`src/rtl/keypad_pkg.sv`:
```
// Shared definitions for the keypad scanner.
// Holds the matrix dimensions, the idle and reset patterns, the FSM state
// encoding, and small helpers for converting between one-hot vectors and
// indices.
package keypad_pkg;

    localparam int NROWS = 5;
    localparam int NCOLS = 4;

    localparam logic [NCOLS-1:0] COL_IDLE  = 4'b1111;
    localparam logic [NROWS-1:0] ROW_RESET = 5'b00001;

    typedef enum logic [1:0] {
        SCAN     = 2'd0,
        DEBOUNCE = 2'd1,
        HELD     = 2'd2
    } state_t;

    // Index of the set bit in a one-hot vector (lowest set bit wins).
    function automatic logic [4:0] onehot_to_idx(input logic [7:0] vec);
        logic [4:0] idx;
        idx = '0;
        for (int i = 7; i >= 0; i--) begin
            if (vec[i]) begin
                idx = 5'(i);
            end
        end
        return idx;
    endfunction

    // True when exactly one bit of vec is set.
    function automatic logic exactly_one(input logic [7:0] vec);
        int n;
        n = 0;
        for (int i = 0; i < 8; i++) begin
            n = n + int'(vec[i]);
        end
        return (n == 1);
    endfunction

endpackage

```
`src/rtl/keypad_sync.sv`:
```
// Two-flop synchronizer for the raw keypad column lines.
// Ports:
//   clk    in  1   system clock
//   rst_n  in  1   asynchronous active-low reset (flops reset to all ones,
//                  i.e. "no key pressed")
//   d      in  W   asynchronous input
//   q      out W   synchronized output
module keypad_sync #(
    parameter int W = 4
) (
    input  logic         clk,
    input  logic         rst_n,
    input  logic [W-1:0] d,
    output logic [W-1:0] q
);

    logic [W-1:0] meta_reg;
    logic [W-1:0] sync_reg;

    generate
        for (genvar gi = 0; gi < W; gi++) begin : g_bit
            always_ff @(posedge clk or negedge rst_n) begin
                if (!rst_n) begin
                    meta_reg[gi] <= 1'b1;
                    sync_reg[gi] <= 1'b1;
                end else begin
                    meta_reg[gi] <= d[gi];
                    sync_reg[gi] <= meta_reg[gi];
                end
            end
        end
    endgenerate

    assign q = sync_reg;

endmodule

```
`src/rtl/keypad_scanner.sv`:
```
// Keypad matrix scanner: strobes one row at a time, samples the active-low
// column lines, debounces a single-key press and its release, and presents
// the accepted key as a latched row/column pair plus a linear key code.
// Ports:
//   clk        in   1      system clock
//   rst_n      in   1      asynchronous active-low reset
//   col_in     in   NCOLS  raw keypad columns, active-low
//   row_drive  out  NROWS  one-hot row strobe
//   rowOut     out  NROWS  row of the accepted key (one-hot)
//   colOut     out  NCOLS  column of the accepted key (one-cold)
//   key_code   out  5      row_index*NCOLS + col_index of the accepted key
//   key_valid  out  1      one-cycle pulse per accepted press
//   key_held   out  1      high from accept until the release is debounced
module keypad_scanner
    import keypad_pkg::*;
#(
    parameter int SCAN_DIV     = 1000,
    parameter int DEBOUNCE_CNT = 20000
) (
    input  logic             clk,
    input  logic             rst_n,
    input  logic [NCOLS-1:0] col_in,
    output logic [NROWS-1:0] row_drive,
    output logic [NROWS-1:0] rowOut,
    output logic [NCOLS-1:0] colOut,
    output logic [4:0]       key_code,
    output logic             key_valid,
    output logic             key_held
);

    localparam int CNT_MAX = (SCAN_DIV > DEBOUNCE_CNT) ? SCAN_DIV : DEBOUNCE_CNT;
    localparam int CNT_W   = $clog2(CNT_MAX);

    logic [NCOLS-1:0] col_s;

    keypad_sync #(.W(NCOLS)) u_sync (
        .clk   (clk),
        .rst_n (rst_n),
        .d     (col_in),
        .q     (col_s)
    );

    state_t           state_reg, state_next;
    logic [CNT_W-1:0] dwell_reg;
    logic [CNT_W-1:0] cnt_reg;
    logic [NROWS-1:0] row_reg;
    logic [NCOLS-1:0] cand_col_reg;
    logic [NROWS-1:0] row_out_reg;
    logic [NCOLS-1:0] col_out_reg;
    logic [4:0]       code_reg;
    logic             valid_reg;
    logic             held_reg;

    logic dwell_end;
    logic cnt_end;
    logic single_zero;
    logic cand_match;
    logic col_idle;

    assign dwell_end   = (dwell_reg == CNT_W'(SCAN_DIV - 1));
    assign cnt_end     = (cnt_reg == CNT_W'(DEBOUNCE_CNT - 1));
    // More than one low column on a row is treated as a ghost/multi-key and
    // skipped, so only a clean single press can become a candidate.
    assign single_zero = exactly_one({{(8-NCOLS){1'b0}}, ~col_s});
    assign cand_match  = (col_s == cand_col_reg);
    assign col_idle    = (col_s == COL_IDLE);

    // State register
    always_ff @(posedge clk or negedge rst_n) begin
        if (!rst_n) begin
            state_reg <= SCAN;
        end else begin
            state_reg <= state_next;
        end
    end

    // Next-state logic
    always_comb begin
        state_next = state_reg;
        case (state_reg)
            SCAN: begin
                if (dwell_end && single_zero) begin
                    state_next = DEBOUNCE;
                end
            end
            DEBOUNCE: begin
                if (!cand_match) begin
                    state_next = SCAN;
                end else if (cnt_end) begin
                    state_next = HELD;
                end
            end
            HELD: begin
                if (col_idle && cnt_end) begin
                    state_next = SCAN;
                end
            end
            default: state_next = SCAN;
        endcase
    end

    // Control strobes for the datapath
    logic capture, accept, release_key, rotate;
    logic dwell_inc, dwell_clr, cnt_inc, cnt_clr;

    always_comb begin
        capture     = 1'b0;
        accept      = 1'b0;
        release_key = 1'b0;
        rotate      = 1'b0;
        dwell_inc   = 1'b0;
        dwell_clr   = 1'b0;
        cnt_inc     = 1'b0;
        cnt_clr     = 1'b0;
        case (state_reg)
            SCAN: begin
                if (dwell_end) begin
                    dwell_clr = 1'b1;
                    if (single_zero) begin
                        capture = 1'b1;
                        cnt_clr = 1'b1;
                    end else begin
                        rotate = 1'b1;
                    end
                end else begin
                    dwell_inc = 1'b1;
                end
            end
            DEBOUNCE: begin
                if (!cand_match) begin
                    rotate    = 1'b1;
                    dwell_clr = 1'b1;
                end else if (cnt_end) begin
                    accept  = 1'b1;
                    cnt_clr = 1'b1;
                end else begin
                    cnt_inc = 1'b1;
                end
            end
            HELD: begin
                if (!col_idle) begin
                    cnt_clr = 1'b1;
                end else if (cnt_end) begin
                    release_key = 1'b1;
                    rotate      = 1'b1;
                    dwell_clr   = 1'b1;
                    cnt_clr     = 1'b1;
                end else begin
                    cnt_inc = 1'b1;
                end
            end
            default: begin
                dwell_clr = 1'b1;
                cnt_clr   = 1'b1;
            end
        endcase
    end

    // Datapath and output registers
    always_ff @(posedge clk or negedge rst_n) begin
        if (!rst_n) begin
            dwell_reg    <= '0;
            cnt_reg      <= '0;
            row_reg      <= ROW_RESET;
            cand_col_reg <= COL_IDLE;
            row_out_reg  <= '0;
            col_out_reg  <= COL_IDLE;
            code_reg     <= '0;
            valid_reg    <= 1'b0;
            held_reg     <= 1'b0;
        end else begin
            if (dwell_clr) begin
                dwell_reg <= '0;
            end else if (dwell_inc) begin
                dwell_reg <= dwell_reg + 1'b1;
            end

            if (cnt_clr) begin
                cnt_reg <= '0;
            end else if (cnt_inc) begin
                cnt_reg <= cnt_reg + 1'b1;
            end

            if (rotate) begin
                row_reg <= {row_reg[NROWS-2:0], row_reg[NROWS-1]};
            end

            if (capture) begin
                cand_col_reg <= col_s;
            end

            if (accept) begin
                row_out_reg <= row_reg;
                col_out_reg <= cand_col_reg;
                code_reg    <= 5'(int'(onehot_to_idx({{(8-NROWS){1'b0}}, row_reg})) * NCOLS
                                  + int'(onehot_to_idx({{(8-NCOLS){1'b0}}, ~cand_col_reg})));
            end

            valid_reg <= accept;

            if (accept) begin
                held_reg <= 1'b1;
            end else if (release_key) begin
                held_reg <= 1'b0;
            end
        end
    end

    assign row_drive = row_reg;
    assign rowOut    = row_out_reg;
    assign colOut    = col_out_reg;
    assign key_code  = code_reg;
    assign key_valid = valid_reg;
    assign key_held  = held_reg;

endmodule

```
`config.mk`:
```
export PLATFORM = ihp-sg13g2
export DESIGN_NAME = keypad_scanner
export DESIGN_NICKNAME = d
export VERILOG_FILES = /design/src/rtl/keypad_pkg.sv /design/src/rtl/keypad_sync.sv /design/src/rtl/keypad_scanner.sv
export SDC_FILE = /design/constraint.sdc
export NUM_CORES = 1
export LEC_CHECK = 0
export BUFFER_PORTS_ARGS = -buffer_cell sg13g2_buf_2
export CAP_MARGIN = 20
export CORE_ASPECT_RATIO = 1.2
export CORE_MARGIN = 20
export CORE_UTILIZATION = 59
export CTS_CLUSTER_DIAMETER = 100
export DETAILED_ROUTE_END_ITERATION = 7
export PLACE_DENSITY = 0.82
export SETUP_SLACK_MARGIN = 0.2
export SLEW_MARGIN = 20
export SYNTH_ARGS = -nofsm -noshare
export SYNTH_HDL_FRONTEND = slang
export SYNTH_SLANG_ARGS = --single-unit
```
`constraint.sdc`:
```
create_clock -name clk -period 1.6 [get_ports clk]
set_input_delay 0.16 -clock clk [delete_from_list [all_inputs] [get_ports clk]]
set_output_delay 0.16 -clock clk [all_outputs]
set_load 0.03 [all_outputs]
```
# Yosys cells after proc, flatten, opt, wreduce, memory -nomap -nowiden
# Cells that the tools add are included.
dict set report totals {
  reg_bits 65
  in_bits 6
  out_inout_bits 21
  word_cells 87
}
dict set report op_classes {
  addsub 6
  eq_ne 10
  muxes 44
  bitwise_logic 2
  n_reduce_logical 7
}
# cell count
set ops {}
lappend ops {{2-to-1 mux 15 bit} 4}
lappend ops {{adder 15 x 1 -> 15 bit, second input constant} 2}
lappend ops {{2-to-1 mux 1 bit} 20}
lappend ops {{2-to-1 mux 5 bit} 4}
lappend ops {{2-to-1 mux 3 bit} 6}
lappend ops {{== test 15 x 10 -> 1 bit, second input constant} 1}
lappend ops {{== test 15 bit, second input constant} 1}
lappend ops {{2-to-1 mux 2 bit} 5}
lappend ops {{one-hot mux 1 bit (3 select lines)} 3}
lappend ops {{inverter 4 bit} 2}
lappend ops {{one-hot mux 2 bit (3 select lines)} 1}
lappend ops {{nonzero test 2 bit} 3}
lappend ops {{adder 5 bit} 1}
lappend ops {{adder 3 x 1 -> 4 bit} 1}
lappend ops {{== test 4 x 1 -> 1 bit, second input constant} 1}
lappend ops {{== test 4 bit} 1}
lappend ops {{== test 4 bit, second input constant} 1}
lappend ops {{inequality test 2 bit, second input constant} 2}
lappend ops {{adder 2 x 1 -> 3 bit} 1}
lappend ops {{inequality test 3 bit, second input constant} 1}
lappend ops {{AND reduction 3 bit} 1}
lappend ops {{adder 1 x 1 -> 2 bit} 1}
lappend ops {{== test 2 x 1 -> 1 bit, second input constant} 1}
lappend ops {{== test 2 bit, second input constant} 1}
lappend ops {{3 further kinds} 4}

# Longest topological paths before layout
# Gate-level depths: netlist (run 1).
dict set report depth {
  word_depth 9
  depth_mapped 9
  ltp_nobuf 6
}

# Modules after synthesis
# A second synthesis (run 1) with hierarchy kept.
dict set report hier_totals {
  cells_unflattened 327
  hier_area_um2 5778.8
}
# module instances cells_per_inst area_per_inst_um2 seq_area_each_um2
set by_module_without_submodules {}
lappend by_module_without_submodules {keypad_scanner 1 311 5328.9 2792.4}
lappend by_module_without_submodules {keypad_sync 1 16 450.0 391.9}

# Worst setup path after synthesis (run 1)
# Ideal clock, no wire load.
dict set report synth_path {
  path_kind {reg2reg}
  from {register u_sync.sync_reg[2] (netlist: u_sync.q[2])}
  to {register code_reg[0] (netlist: key_code[0])}
  setup_time_ps 119
  arrival_ps 1206
  required_ps 1481
  slack_ps 275
  path_stages_with_launch 9
  path_buffers 3
  period_less_slack_ps 1325
  cell_sequence {dfrbpq_1 xnor2_1 and4_1 buf_1 nand2_1 or3_1 buf_1 buf_1 a21o_1}
}
dict set report synth_between {
  elab_chain_len 3
}
# item line_no
set synth_rtl {}
lappend synth_rtl {{from (decl)} keypad_sync.sv:18} ;# logic [W-1:0] sync_reg;
lappend synth_rtl {{from (signal, indexed assignment)} keypad_sync.sv:28} ;# sync_reg[gi] <= meta_reg[gi];
lappend synth_rtl {{== test 4 bit} keypad_scanner.sv:65} ;# assign cand_match = (col_s == cand_col_reg);
lappend synth_rtl {{2-to-1 mux 1 bit} keypad_scanner.sv:130} ;# if (!cand_match) begin
lappend synth_rtl {{2-to-1 mux 1 bit} keypad_scanner.sv:115} ;# case (state_reg)
lappend synth_rtl {{to (signal assigned)} keypad_scanner.sv:195} ;# code_reg <= 5'(int'(onehot_to_idx({{(8-NROWS){1'b0}}, row_reg})) * NCOLS
lappend synth_rtl {{to (decl)} keypad_scanner.sv:50} ;# logic [4:0] code_reg;
# No other way between the ends.
# A chain may end at the register's enable or synchronous reset.

# Final worst setup path (run 1)
dict set report layout_path {
  from {register u_sync.sync_reg[1] (netlist: u_sync.q[1])}
  to {register col_out_reg[3] (netlist: colOut[3])}
}
dict set report layout_between {
  elab_chain_len 3
}
# item line_no
set layout_rtl {}
lappend layout_rtl {{== test 4 bit} keypad_scanner.sv:65}
lappend layout_rtl {{2-to-1 mux 1 bit} keypad_scanner.sv:130}
lappend layout_rtl {{2-to-1 mux 1 bit} keypad_scanner.sv:115}
lappend layout_rtl {{to (signal assigned)} keypad_scanner.sv:194} ;# col_out_reg <= cand_col_reg;
lappend layout_rtl {{to (decl)} keypad_scanner.sv:49} ;# logic [NCOLS-1:0] col_out_reg;
# No other way between the ends.

==> results of run 1 <==
[per-layer routing]
metal	vias to the layer above	global-route usage, %	wire length, um
Metal1	1451	-	-
Metal2	1287	19.4	5450
Metal3	95	11.3	4450
Metal4	6	0.197	520
Metal5	-	0	48
[power breakdown]
group          total, mW  switching (mW)  internal [mW]
Combinational     0.0533          0.0330         0.0202
Sequential          2.20         0.00624           2.19
Clock               1.25           0.469          0.780
Total               3.50           0.508           2.99
[cell type report]
type	count	area [um^2]	share of cell area [%]
clock inverter	15	81.6	1.15
inverter	19	103	1.45
timing repair buffer	84	751	10.5
multi-input combinational	242	2590	36.3
clock buffer	17	392	5.50
sequential	65	3210	45.0
[worst register-to-register path: cells and delay by family, from the launching register on]
family	cells	stage delay, ns
flops	1	0.23
xor+xnor	1	0.13
buf+inv	4	0.57
simple gates	2	0.25
compound gates	1	0.08
[cell families after synthesis]
family / after synthesis
compound gates: 72
simple gates: 142
flops: 65
mux: 12
xor+xnor: 16
buf+inv: 32
[cell usage after synthesis (2+ instances only)]
library cell / instances / area share [%]
nand4_1: 9 / 1.7
nand3b_1: 6 / 1.3
and3_1: 4 / 0.86
inv_1: 19 / 1.8
or3_1: 9 / 1.9
nor2b_1: 5 / 0.77
nand3_1: 21 / 3.2
buf_1: 11 / 1.4
xor2_1: 2 / 0.49
nor3_1: 6 / 0.92
nand2_1: 29 / 3.6
o21ai_1: 37 / 5.7
and2_1: 10 / 1.5
nand2b_1: 3 / 0.46
dfrbpq_1: 65 / 54
a221oi_1: 10 / 2.5
and4_1: 4 / 0.99
a21oi_1: 18 / 2.8
nor2_1: 26 / 3.2
xnor2_1: 14 / 3.4
a21o_1: 7 / 1.5
nor4_1: 7 / 1.3
buf_2: 2 / 0.31
mux2_1: 12 / 3.7
[metrics by stage]
| stage | worst slack [ns] | instances | cell area, um^2 | hold slack [ns] |
|---|---|---|---|---|
| final | 0.236 | 442 | 7120 | 0.0860 |
| after global routing | 0.153 | 442 | 7120 | 0.0803 |
| after CTS | 0.202 | 426 | 6880 | 0.0826 |
| after detailed placement | 0.147 | 385 | 6280 | 0.184 |
| after global placement | 0.164 | 385 | 6280 | 0.184 |
| after floorplan | 0.275 | 339 | 5890 | 0.184 |
[final timing paths]
path | from | to | slack, ns | depth (start not counted)
setup / recovery | u_sync.q[1] | colOut[3] | 0.24 | 8
hold / removal | rst_n | dwell_reg[11] | 0.09 | 1
setup reg to reg | u_sync.q[1] | colOut[3] | 0.24 | 8
hold reg to reg | u_sync.meta_reg[1] | u_sync.q[1] | 0.19 | 0
max in group asynchronous | rst_n | rowOut[1] | 1.04 | 3
min in group clk | u_sync.meta_reg[1] | u_sync.q[1] | 0.19 | 0
[repair_timing]
item	CTS	global route
hold buffers	4	0
setup buffers	5	16
setup endpoints to repair	38	45
pin swaps	4	16
resized for setup	6	30
endpoints found under the hold margin	4	0
==> summary.txt, run 1 <==
Timing
  – RSZ-0062 raised after global routing: true
  – Max Slew Vio Count: 0
  – Worst Tran Pin Value: 0.259 ns
  – Final hold viol count: 0
  – Post-Route Setup TNS: 0 ns
  – Final Setup Violations: 0
  – Slew margin rel.: 89.7%
  – Max-fanout violation count: 1
  – Worst Skew: 0.00549 ns
  – Fin crit period: 1.36 ns
  – Fmax: 0.733 GHz
  – Crit share post-route: 85.3%

Clocking
  – CTS tree: built
  – CTS H-tree depth: 4
  – Clock latency on the worst-skew pair: 0.33 ns
  – CTS sink count: 65
  – Clock root buffer: buf_4
  – Clock transition at the registers of the reported paths: 0.03 ns
  – CTS Buffer Depth: 2
  – Total CTS buffers: 17

Worst setup path
  – Crit path launch type: flip-flop
  – Critical path cell sequence: xnor2_1, buf_1, nand4_1, buf_2, nor4_2, buf_2, buf_1, o21ai_1
  – CP peak stage delay: 0.23 ns
  – Worst EP arrival: 1.57 ns
  – CP max-delay cell: dfrbpq_2
  – Worst EP required: 1.81 ns
  – Worst Path Max Fanout: 8
  – Crit. End Element: flip-flop
  – Delay-heaviest family, CP: buffers and inverters
  – CP Class: reg2reg
  – Buf/Inv on CP: 4

Global route
  – GR Util All Layers: 7.43%
  – Largest net degree at the start of global routing: 17
  – Number of global-route vias before repair: 2,714
  – First-pass GRT wire length: 16,400 um
  – Aggregate global routing overflow: 0
  – Initial antenna violation count: 0

Floorplan
  – Die area: 0.0196 mm^2
  – Core ar.: 0.00960 mm^2
  – Num rows: 28
  – Die X: 131 um
  – Well tap count: 0
  – Die Y: 149 um
  – Initial Util: 61.4%
  – Top Ports: 27

Synth
  – Synth Flop Type: dfrbpq_1
  – Simple-gate share of the synthesized area: 22.5%
  – Warnings, synthesis: 1
  – Avg Cell Area, Syn: 17.4 um^2
  – Post-Synthesis Cell Area: 0.00589 mm^2
  – Largest family of logic cells by synthesized area: simple AND/OR/NAND/NOR gates
  – Post-Synthesis Cells: 339
  – Library cells used by synthesis: 27
  – Sequential area share after synthesis: 54.0%
  – #FFs+latches synth: 65
  – XOR/XNOR Fraction of Synth Area: 3.94%
  – Area fraction in compound gates after synthesis: 12.4%
  – Syn nets: 345
  – Mux contribution to synthesized area: 3.70%

Run status
  – Outcome: finished, violations left
  – Violated checks: fanout limit

Placement
  – Post-detail-place hpwl: 7310 um
  – Gpl congestion: 0.487
  – Port bufs: 26

Final layout
  – Fillers: 394
  – Final core occ: 74.2%
  – Area grow syn2layout: 20.9%
  – Share of layout cells above drive strength 1: 19.9%
  – Antenna Cells: 0
  – Most common cell after layout, fill and taps aside: dfrbpq_1
  – Total Nets Final: 435
  – Commonest cells after routing, fill and taps aside: 52 x dfrbpq_1, 38 x buf_2, 37 x o21ai_1, 37 x buf_1, 34 x inv_1

Drt
  – # DRC: 0
  – First-pass DRT Iterations: 4
  – Vias: 2,839
  – Vias per cell: 6.42
  – Wire per inst: 23.7 um
  – Routed WL: 10,500 um
  – Initial DRC Count: 190
  – Post-route ant nets: 0

Power
  – Total chip power: 3.50 mW
  – Leak: 204 nW
  – Peak VDD IR: 0.00562 V
  – Pwr/cell area: 492 mW/mm^2

Worst hold path
  – Hold Crit Class: in2async

Flow run
  – Number of max-cap violations: 0
No activity file was read; power rests on OpenSTA's default activity.
==> run 2: changes to the inputs <==
--- a/config.mk
+++ b/config.mk
@@ -9,10 +9,10 @@
 export CAP_MARGIN = 20
 export CORE_ASPECT_RATIO = 1.2
 export CORE_MARGIN = 20
-export CORE_UTILIZATION = 59
-export CTS_CLUSTER_DIAMETER = 100
+export CORE_UTILIZATION = 40
+export CTS_CLUSTER_DIAMETER = 80
 export DETAILED_ROUTE_END_ITERATION = 7
-export PLACE_DENSITY = 0.82
+export PLACE_DENSITY = 0.59
 export SETUP_SLACK_MARGIN = 0.2
 export SLEW_MARGIN = 20
 export SYNTH_ARGS = -nofsm -noshare
==> constraint.sdc (replaced) <==
create_clock -name clk -period 1.6 [get_ports clk]
set_input_delay 0 -clock clk [delete_from_list [all_inputs] [get_ports clk]]
set_output_delay 0 -clock clk [all_outputs]
set_load 0.03 [all_outputs]
==> run 2 against run 1 <==
Compared with the run above:
- the run still ends with fanout limit unresolved
- setup slack gained 0.033 ns
- global-route usage shrank 1.6 points
- first-iteration DRC count shrank 35%
- die area grew 33%
- combinational power grew 3%
- routed wire length grew 3.4%
- worst hold slack gained 0.047 ns
- flip-flop and latch count is the same
- clock power is essentially flat
- sequential share of layout area shrank 0.63 points
- critical endpoint is now key_code[1]
- final cell count grew 2.7%
- register-to-register slack gained 0.03 ns
==> summary.txt, run 2 (synthesized netlist as in run 1, its figures left out) <==
Timing
  – Final WS setup: 0.269 ns
  – Max Slew Vio Count: 0
  – Crit share post-route: 83.2%
  – Worst Tran Pin Value: 0.271 ns
  – Max-fanout violation count: 1
  – Fmax: 0.751 GHz
  – Slew margin rel.: 89.2%
  – RSZ-0062 raised after global routing: true
  – Post-Route Setup TNS: 0 ns
  – Final Setup Violations: 0
  – Hold_ws: 0.133 ns
  – Worst Skew: 0.00602 ns
  – Final hold viol count: 0
  – Fin crit period: 1.33 ns

Clocking
  – CTS sink count: 65
  – Total CTS buffers: 17
  – Clock root buffer: buf_4
  – CTS tree: built
  – Clock transition at the registers of the reported paths: 0.03 ns
  – Clock latency on the worst-skew pair: 0.34 ns
  – CTS H-tree depth: 4
  – CTS Buffer Depth: 2

Power
  – Pwr/cell area: 490 mW/mm^2
  – Clock share of power: 36.2%
  – Sequential group share of total power: 62.2%
  – Switching fraction of total power: 15.1%
  – Leak: 478 nW
  – Internal Dissipation: 2.99 mW
  – P_sw: 534 uW
  – Peak VDD IR: 0.00544 V
  – Combinational power share: 1.6%
  – Total chip power: 3.53 mW

Final layout
  – Total Nets Final: 447
  – Most common cell after layout, fill and taps aside: dfrbpq_1
  – Antenna Cells: 0
  – Fillers: 806
  – Final instance area: 0.00720 mm^2
  – Multi-input gate area: 0.00254 mm^2
  – Register Area: 0.00320 mm^2
  – Commonest cells after routing, fill and taps aside: 57 x dfrbpq_1, 44 x buf_1, 40 x buf_2, 37 x o21ai_1, 34 x inv_1
  – Share of layout cells above drive strength 1: 18.3%
  – Area grow syn2layout: 22.2%

Drt
  – Initial DRC Count: 124
  – Metal2 wire length: 5690 um
  – Post-route ant nets: 0
  – # DRC: 0
  – Metal4 wire length: 358 um
  – Vias per cell: 6.11
  – Vias: 2,773
  – Routed wl Metal3: 4770 um
  – First-pass DRT Iterations: 4
  – Wire per inst: 23.8 um
  – Routed WL: 10,800 um

Worst setup path
  – Worst EP arrival: 1.55 ns
  – Worst EP required: 1.82 ns
  – CP Class: reg2reg
  – R2R setup slack: 0.27 ns
  – CP peak stage delay: 0.25 ns
  – CP max-delay cell: and4_2
  – Critical path cell sequence: buf_2, xnor2_1, and4_2, nand2_2, or3_2, nor4_1, a21o_1
  – Delay-heaviest family, CP: simple AND/OR/NAND/NOR gates
  – Crit. End Element: flip-flop
  – Worst Path Max Fanout: 7
  – Buf/Inv on CP: 1
  – Crit path launch type: flip-flop

Floorplan
  – Die Y: 173 um
  – Core ar.: 0.0142 mm^2
  – Die X: 151 um
  – Well tap count: 0
  – Num rows: 34
  – Die area: 0.0261 mm^2
  – Initial Util: 41.5%
  – Top Ports: 27

Placement
  – Placed Area: 0.00642 mm^2
  – Setup WS pre-CTS: 0.132 ns
  – Post-detail-place hpwl: 7880 um
  – Gpl congestion: 0.480
  – Port bufs: 26

Global route
  – Aggregate global routing overflow: 0
  – GR Util All Layers: 5.87%
  – Largest net degree at the start of global routing: 17
  – First-pass GRT wire length: 17,400 um
  – Initial antenna violation count: 0
  – Number of global-route vias before repair: 2,779

Run status
  – Violated checks: fanout limit
  – Outcome: finished, violations left

Flow run
  – Number of max-cap violations: 0

Worst hold path
  – Hold Crit Class: in2reg
[run 2: cell types whose count changed in the layout (fill, tap and decap cells not counted), moves of 3 or more]
cell and delta:
dfrbpq_2 -5, nor4_1 +3, buf_1 +7, dfrbpq_1 +5, nor4_2 -3
[run 2: per-layer routing]
| layer | global-route usage (%) | part of all wire, % | vias to the layer above |
|---|---|---|---|
| Metal1 | - | - | 1472 |
| Metal2 | 14.3 | 53 | 1253 |
| Metal3 | 9.50 | 44 | 48 |
| Metal4 | 0.0681 | 3.3 | 0 |
| Metal5 | 0 | 0 | - |
[run 2: worst register-to-register path: stages (launching register included)]
cell and delay (ns):
dfrbpq_1 0.18, buf_2 0.10, xnor2_1 0.12, and4_2 0.25
nand2_2 0.08, or3_2 0.23, nor4_1 0.15, a21o_1 0.10
[run 2: final timing paths]
check	cells after the start	from	to
worst max register to register	7	u_sync.q[1]	key_code[1]
min in group asynchronous	2	rst_n	cnt_reg[6]
worst min register to register	0	u_sync.meta_reg[1]	u_sync.q[1]
worst max-delay path	7	u_sync.q[1]	key_code[1]
worst min-delay path	3	col_in[3]	u_sync.meta_reg[3]
max in group asynchronous	4	rst_n	row_drive[3]
[run 2: repair_timing]
item | CTS | global route
endpoints found under the hold margin | 6 | 0
resized for setup | 8 | 29
hold buffers | 5 | 0
endpoints found under the setup margin | 20 | 50
setup buffers | 2 | 13
pin swaps | 3 | 13
[run 2: through the flow]
stage / std cells / utilization [%]
CTS: 441 / 49.4
global placement: 402 / 45.2
global route: 454 / 50.8
finish: 454 / 50.8
floorplan: 339 / -
detailed placement: 402 / 45.2
[run 2: layout make-up]
type	count	area share, %
sequential	65	44.4
multi-input combinational	242	35.3
timing repair buffer	96	12.3
clock buffer	17	5.44
inverter	19	1.44
clock inverter	15	1.13
[run 2: power by group through the flow]
stage                     registers (mW)  logic [mW]  clock network (mW)
after floorplan                     2.22      0.0122                   0
after global placement              2.21      0.0465                   0
after detailed placement            2.22      0.0464                   0
after CTS                           2.19      0.0540                1.31
after global routing                2.19      0.0603                1.38
final                               2.20      0.0550                1.28
==> run 3: changes to the inputs <==
--- a/config.mk
+++ b/config.mk
@@ -5,6 +5,7 @@
 export SDC_FILE = /design/constraint.sdc
 export NUM_CORES = 1
 export LEC_CHECK = 0
+export ABC_AREA = 1
 export BUFFER_PORTS_ARGS = -buffer_cell sg13g2_buf_2
 export CAP_MARGIN = 20
 export CORE_ASPECT_RATIO = 1.2
@@ -12,7 +13,7 @@
 export CORE_UTILIZATION = 40
 export CTS_CLUSTER_DIAMETER = 80
 export DETAILED_ROUTE_END_ITERATION = 7
-export PLACE_DENSITY = 0.59
+export PLACE_DENSITY = 0.6
 export SETUP_SLACK_MARGIN = 0.2
 export SLEW_MARGIN = 20
 export SYNTH_ARGS = -nofsm -noshare
==> constraint.sdc (replaced) <==
create_clock -name clk -period 1.35 [get_ports clk]
set_input_delay 0 -clock clk [delete_from_list [all_inputs] [get_ports clk]]
set_output_delay 0 -clock clk [all_outputs]
set_load 0.03 [all_outputs]
==> run 3 against run 2 <==
Compared with the run above:
- the flow finishes with violations (fanout limit, setup timing)
- sequential share of layout area decreased by 4.1 points
- setup slack got worse by 0.27 ns
- global-route usage increased by 0.070 points
- design area increased by 11%
- fmax decreased by 1.8%
- via count increased by 6.2%
- register-to-register slack got worse by 0.27 ns
- critical path type unchanged
- largest cell class unchanged
- highest routed layer unchanged
==> summary.txt, run 3 <==
Run status
  – Outcome: finished, violations left
  – Violated checks: fanout limit, setup timing

Worst setup path
  – Crit. End Element: flip-flop
  – Worst Path Max Fanout: 3
  – CP Class: reg2reg
  – Worst EP arrival: 1.57 ns
  – Reg-to-reg endpoint: cnt_reg[12]
  – Crit Reg-Reg Startpoint: cnt_reg[1]
  – Crit path launch type: flip-flop
  – Cells on worst reg2reg path: 10
  – Delay-heaviest family, CP: simple AND/OR/NAND/NOR gates
  – CP peak stage delay: 0.19 ns
  – Buf/Inv on CP: 1
  – Worst EP required: 1.56 ns
  – CP max-delay cell: dfrbpq_2
  – R2R setup slack: -0.006 ns
  – Critical path cell sequence: nand2_2, nor3_2, nand3_1, nor3_2, nand3_1, inv_1, nand2_2, o21ai_1, nand2b_1, nand2_1

Synth
  – Syn nets: 361
  – Mux contribution to synthesized area: 0%
  – Most area-consuming cells after synthesis: dfrbpq_1 57%, nand2_1 6.8%, o21ai_1 5.7%
  – Synth Flop Type: dfrbpq_1
  – Avg Cell Area, Syn: 15.6 um^2
  – Library cells used by synthesis: 25
  – #FFs+latches synth: 65
  – Sequential area share after synthesis: 57.4%
  – Post-Synthesis Cells: 355
  – Warnings, synthesis: 1
  – Largest family of logic cells by synthesized area: simple AND/OR/NAND/NOR gates
  – Post-synth top area share: 57.4%
  – Area fraction in compound gates after synthesis: 9.03%
  – XOR/XNOR Fraction of Synth Area: 1.83%
  – Post-Synthesis Cell Area: 0.00555 mm^2
  – Top post-synthesis cells by count: 65 x dfrbpq_1, 58 x inv_1, 52 x nand2_1
  – Simple-gate share of the synthesized area: 25.0%
  – Most frequent cell after synthesis: dfrbpq_1
  – Synth area leader: dfrbpq_1

Final layout
  – Final core occ: 59.7%
  – Antenna Cells: 0
  – Final instance area: 0.00797 mm^2
  – Multi-input gate area: 0.00234 mm^2
  – Area grow syn2layout: 43.6%
  – Share of layout cells above drive strength 1: 34.7%
  – Register Area: 0.00322 mm^2
  – Commonest cells after routing, fill and taps aside: 91 x buf_1, 62 x inv_1, 48 x dfrbpq_1, 43 x buf_2, 35 x o21ai_1
  – Most common cell after layout, fill and taps aside: buf_1
  – Total Nets Final: 529
  – Fillers: 701

Global route
  – Number of global-route vias before repair: 2,882
  – Aggregate global routing overflow: 0
  – First-pass GRT wire length: 17,000 um
  – Largest net degree at the start of global routing: 17
  – Metal2 Track Usage GR: 15.9%
  – Initial antenna violation count: 0
  – Metal3 Usage GRT: 8.66%
  – Metal4 usage: 0.111%
  – Most Crowded Layer GR: Metal2
  – GR Util All Layers: 5.94%

Power
  – Total chip power: 4.15 mW
  – Clock share of power: 35.7%
  – Leak: 393 nW
  – Sequential group share of total power: 62.7%
  – Switching fraction of total power: 14.5%
  – P_sw: 603 uW
  – Pwr/cell area: 521 mW/mm^2
  – Peak VDD IR: 0.00524 V
  – Internal Dissipation: 3.55 mW
  – Combinational power share: 1.5%

Timing
  – Final Setup Violations: 2
  – Final WS setup: -0.00559 ns
  – Max-fanout violation count: 1
  – Crit share post-route: 100%
  – Max Slew Vio Count: 0
  – RSZ-0062 raised after global routing: true
  – Fmax: 0.738 GHz
  – Post-Route Setup TNS: -0.00602 ns
  – Final hold viol count: 0
  – Fin crit period: 1.36 ns
  – Slew margin rel.: 89.8%
  – Worst Skew: 0.00483 ns
  – Worst Tran Pin Value: 0.255 ns

Drt
  – Routed wl Metal3: 4360 um
  – First-pass DRT Iterations: 4
  – Post-route ant nets: 0
  – Metal4 wire length: 405 um
  – Vias: 2,945
  – Routed WL: 10,700 um
  – Initial DRC Count: 117
  – Metal2 wire length: 5900 um
  – # DRC: 0
  – Vias per cell: 5.49
  – Wire per inst: 19.9 um

Floorplan
  – Num rows: 33
  – Core ar.: 0.0134 mm^2
  – Initial Util: 41.5%
  – Die X: 147 um
  – Die Y: 169 um
  – Top Ports: 27
  – Die area: 0.0249 mm^2
  – Well tap count: 0

Placement
  – Post-detail-place hpwl: 7060 um
  – Placed Area: 0.00623 mm^2
  – Port bufs: 26
  – Gpl congestion: 0.483

Worst hold path
  – Cells on Worst Hold Path: 3
  – Min-Delay Endpoint: u_sync.meta_reg[1]
  – Hold Crit Class: in2reg
  – Min-delay src: col_in[1]

Clocking
  – CTS sink count: 65
  – CTS H-tree depth: 4
  – CTS tree: built
  – Clock transition at the registers of the reported paths: 0.03 ns
  – Total CTS buffers: 17
  – Clock root buffer: buf_4
  – Clock latency on the worst-skew pair: 0.33 ns
  – CTS Buffer Depth: 2

Flow run
  – Number of max-cap violations: 0
run 3: per-layer routing:
metal / vias up / share of wire (%)
Metal4: 0 / 3.8
Metal3: 79 / 41
Metal1: 1544 / -
Metal2: 1322 / 55
Metal5: - / 0
run 3: final cells by class:
cell class / instances / share of cell area, %
clock buffer: 17 / 4.92
clock inverter: 15 / 1.03
inverter: 59 / 4.67
multi-input combinational: 226 / 29.4
sequential: 65 / 40.4
timing repair buffer: 154 / 19.6
run 3: worst reg2reg max path: stages (launching register included):
cell	delay (ns)
dfrbpq_2	0.19
nand2_2	0.08
nor3_2	0.13
nand3_1	0.14
nor3_2	0.11
nand3_1	0.17
inv_1	0.10
nand2_2	0.08
o21ai_1	0.12
nand2b_1	0.10
nand2_1	0.04
run 3: through the flow:
stage / hold slack [ns] / worst slack [ns] / instances
after floorplan: 0.0508 / 0.0899 / 355
after global placement: 0.111 / 0.0200 / 433
after detailed placement: 0.111 / -0.00645 / 433
after CTS: 0.130 / 0.0620 / 517
after global routing: 0.117 / -0.119 / 536
final: 0.142 / -0.00559 / 536
run 3: repair_timing:
action                                  4_1_cts  5_1_grt
endpoints found under the setup margin       51       56
pin swaps                                    33       32
hold buffers                                  5        0
endpoints found under the hold margin         6        0
setup buffers                                47       19
resized for setup                            69       73
run 3: worst max-delay path by stage:
stage | startpoint | to | slack [ns] | depth (start not counted)
floorplan | cnt_reg[0] | cnt_reg[12] | 0.09 | 10
global placement | cnt_reg[10] | colOut[2] | 0.02 | 11
detailed placement | cnt_reg[0] | dwell_reg[5] | -0.006 | 12
CTS | cnt_reg[0] | cnt_reg[14] | 0.06 | 9
global route | cnt_reg[1] | cnt_reg[12] | -0.12 | 10
finish | cnt_reg[1] | cnt_reg[12] | -0.006 | 10
run 3: cells by family (layout without fill, tap and decap cells):
kind of cell	count (synthesis)	after routing
and+or+nand+nor	165	165
DFF	65	65
buffers and inverters	64	245
AOI/OAI and AO/OA	54	54
xor gates and xnor gates	7	7
run 3: power groups by stage:
stage / Sequential [mW] / Combinational, mW / Clock, mW
floorplan: 2.63 / 0.0105 / 0
global placement: 2.63 / 0.0506 / 0
detailed placement: 2.63 / 0.0521 / 0
CTS: 2.60 / 0.0637 / 1.51
global route: 2.60 / 0.0697 / 1.59
finish: 2.61 / 0.0632 / 1.48
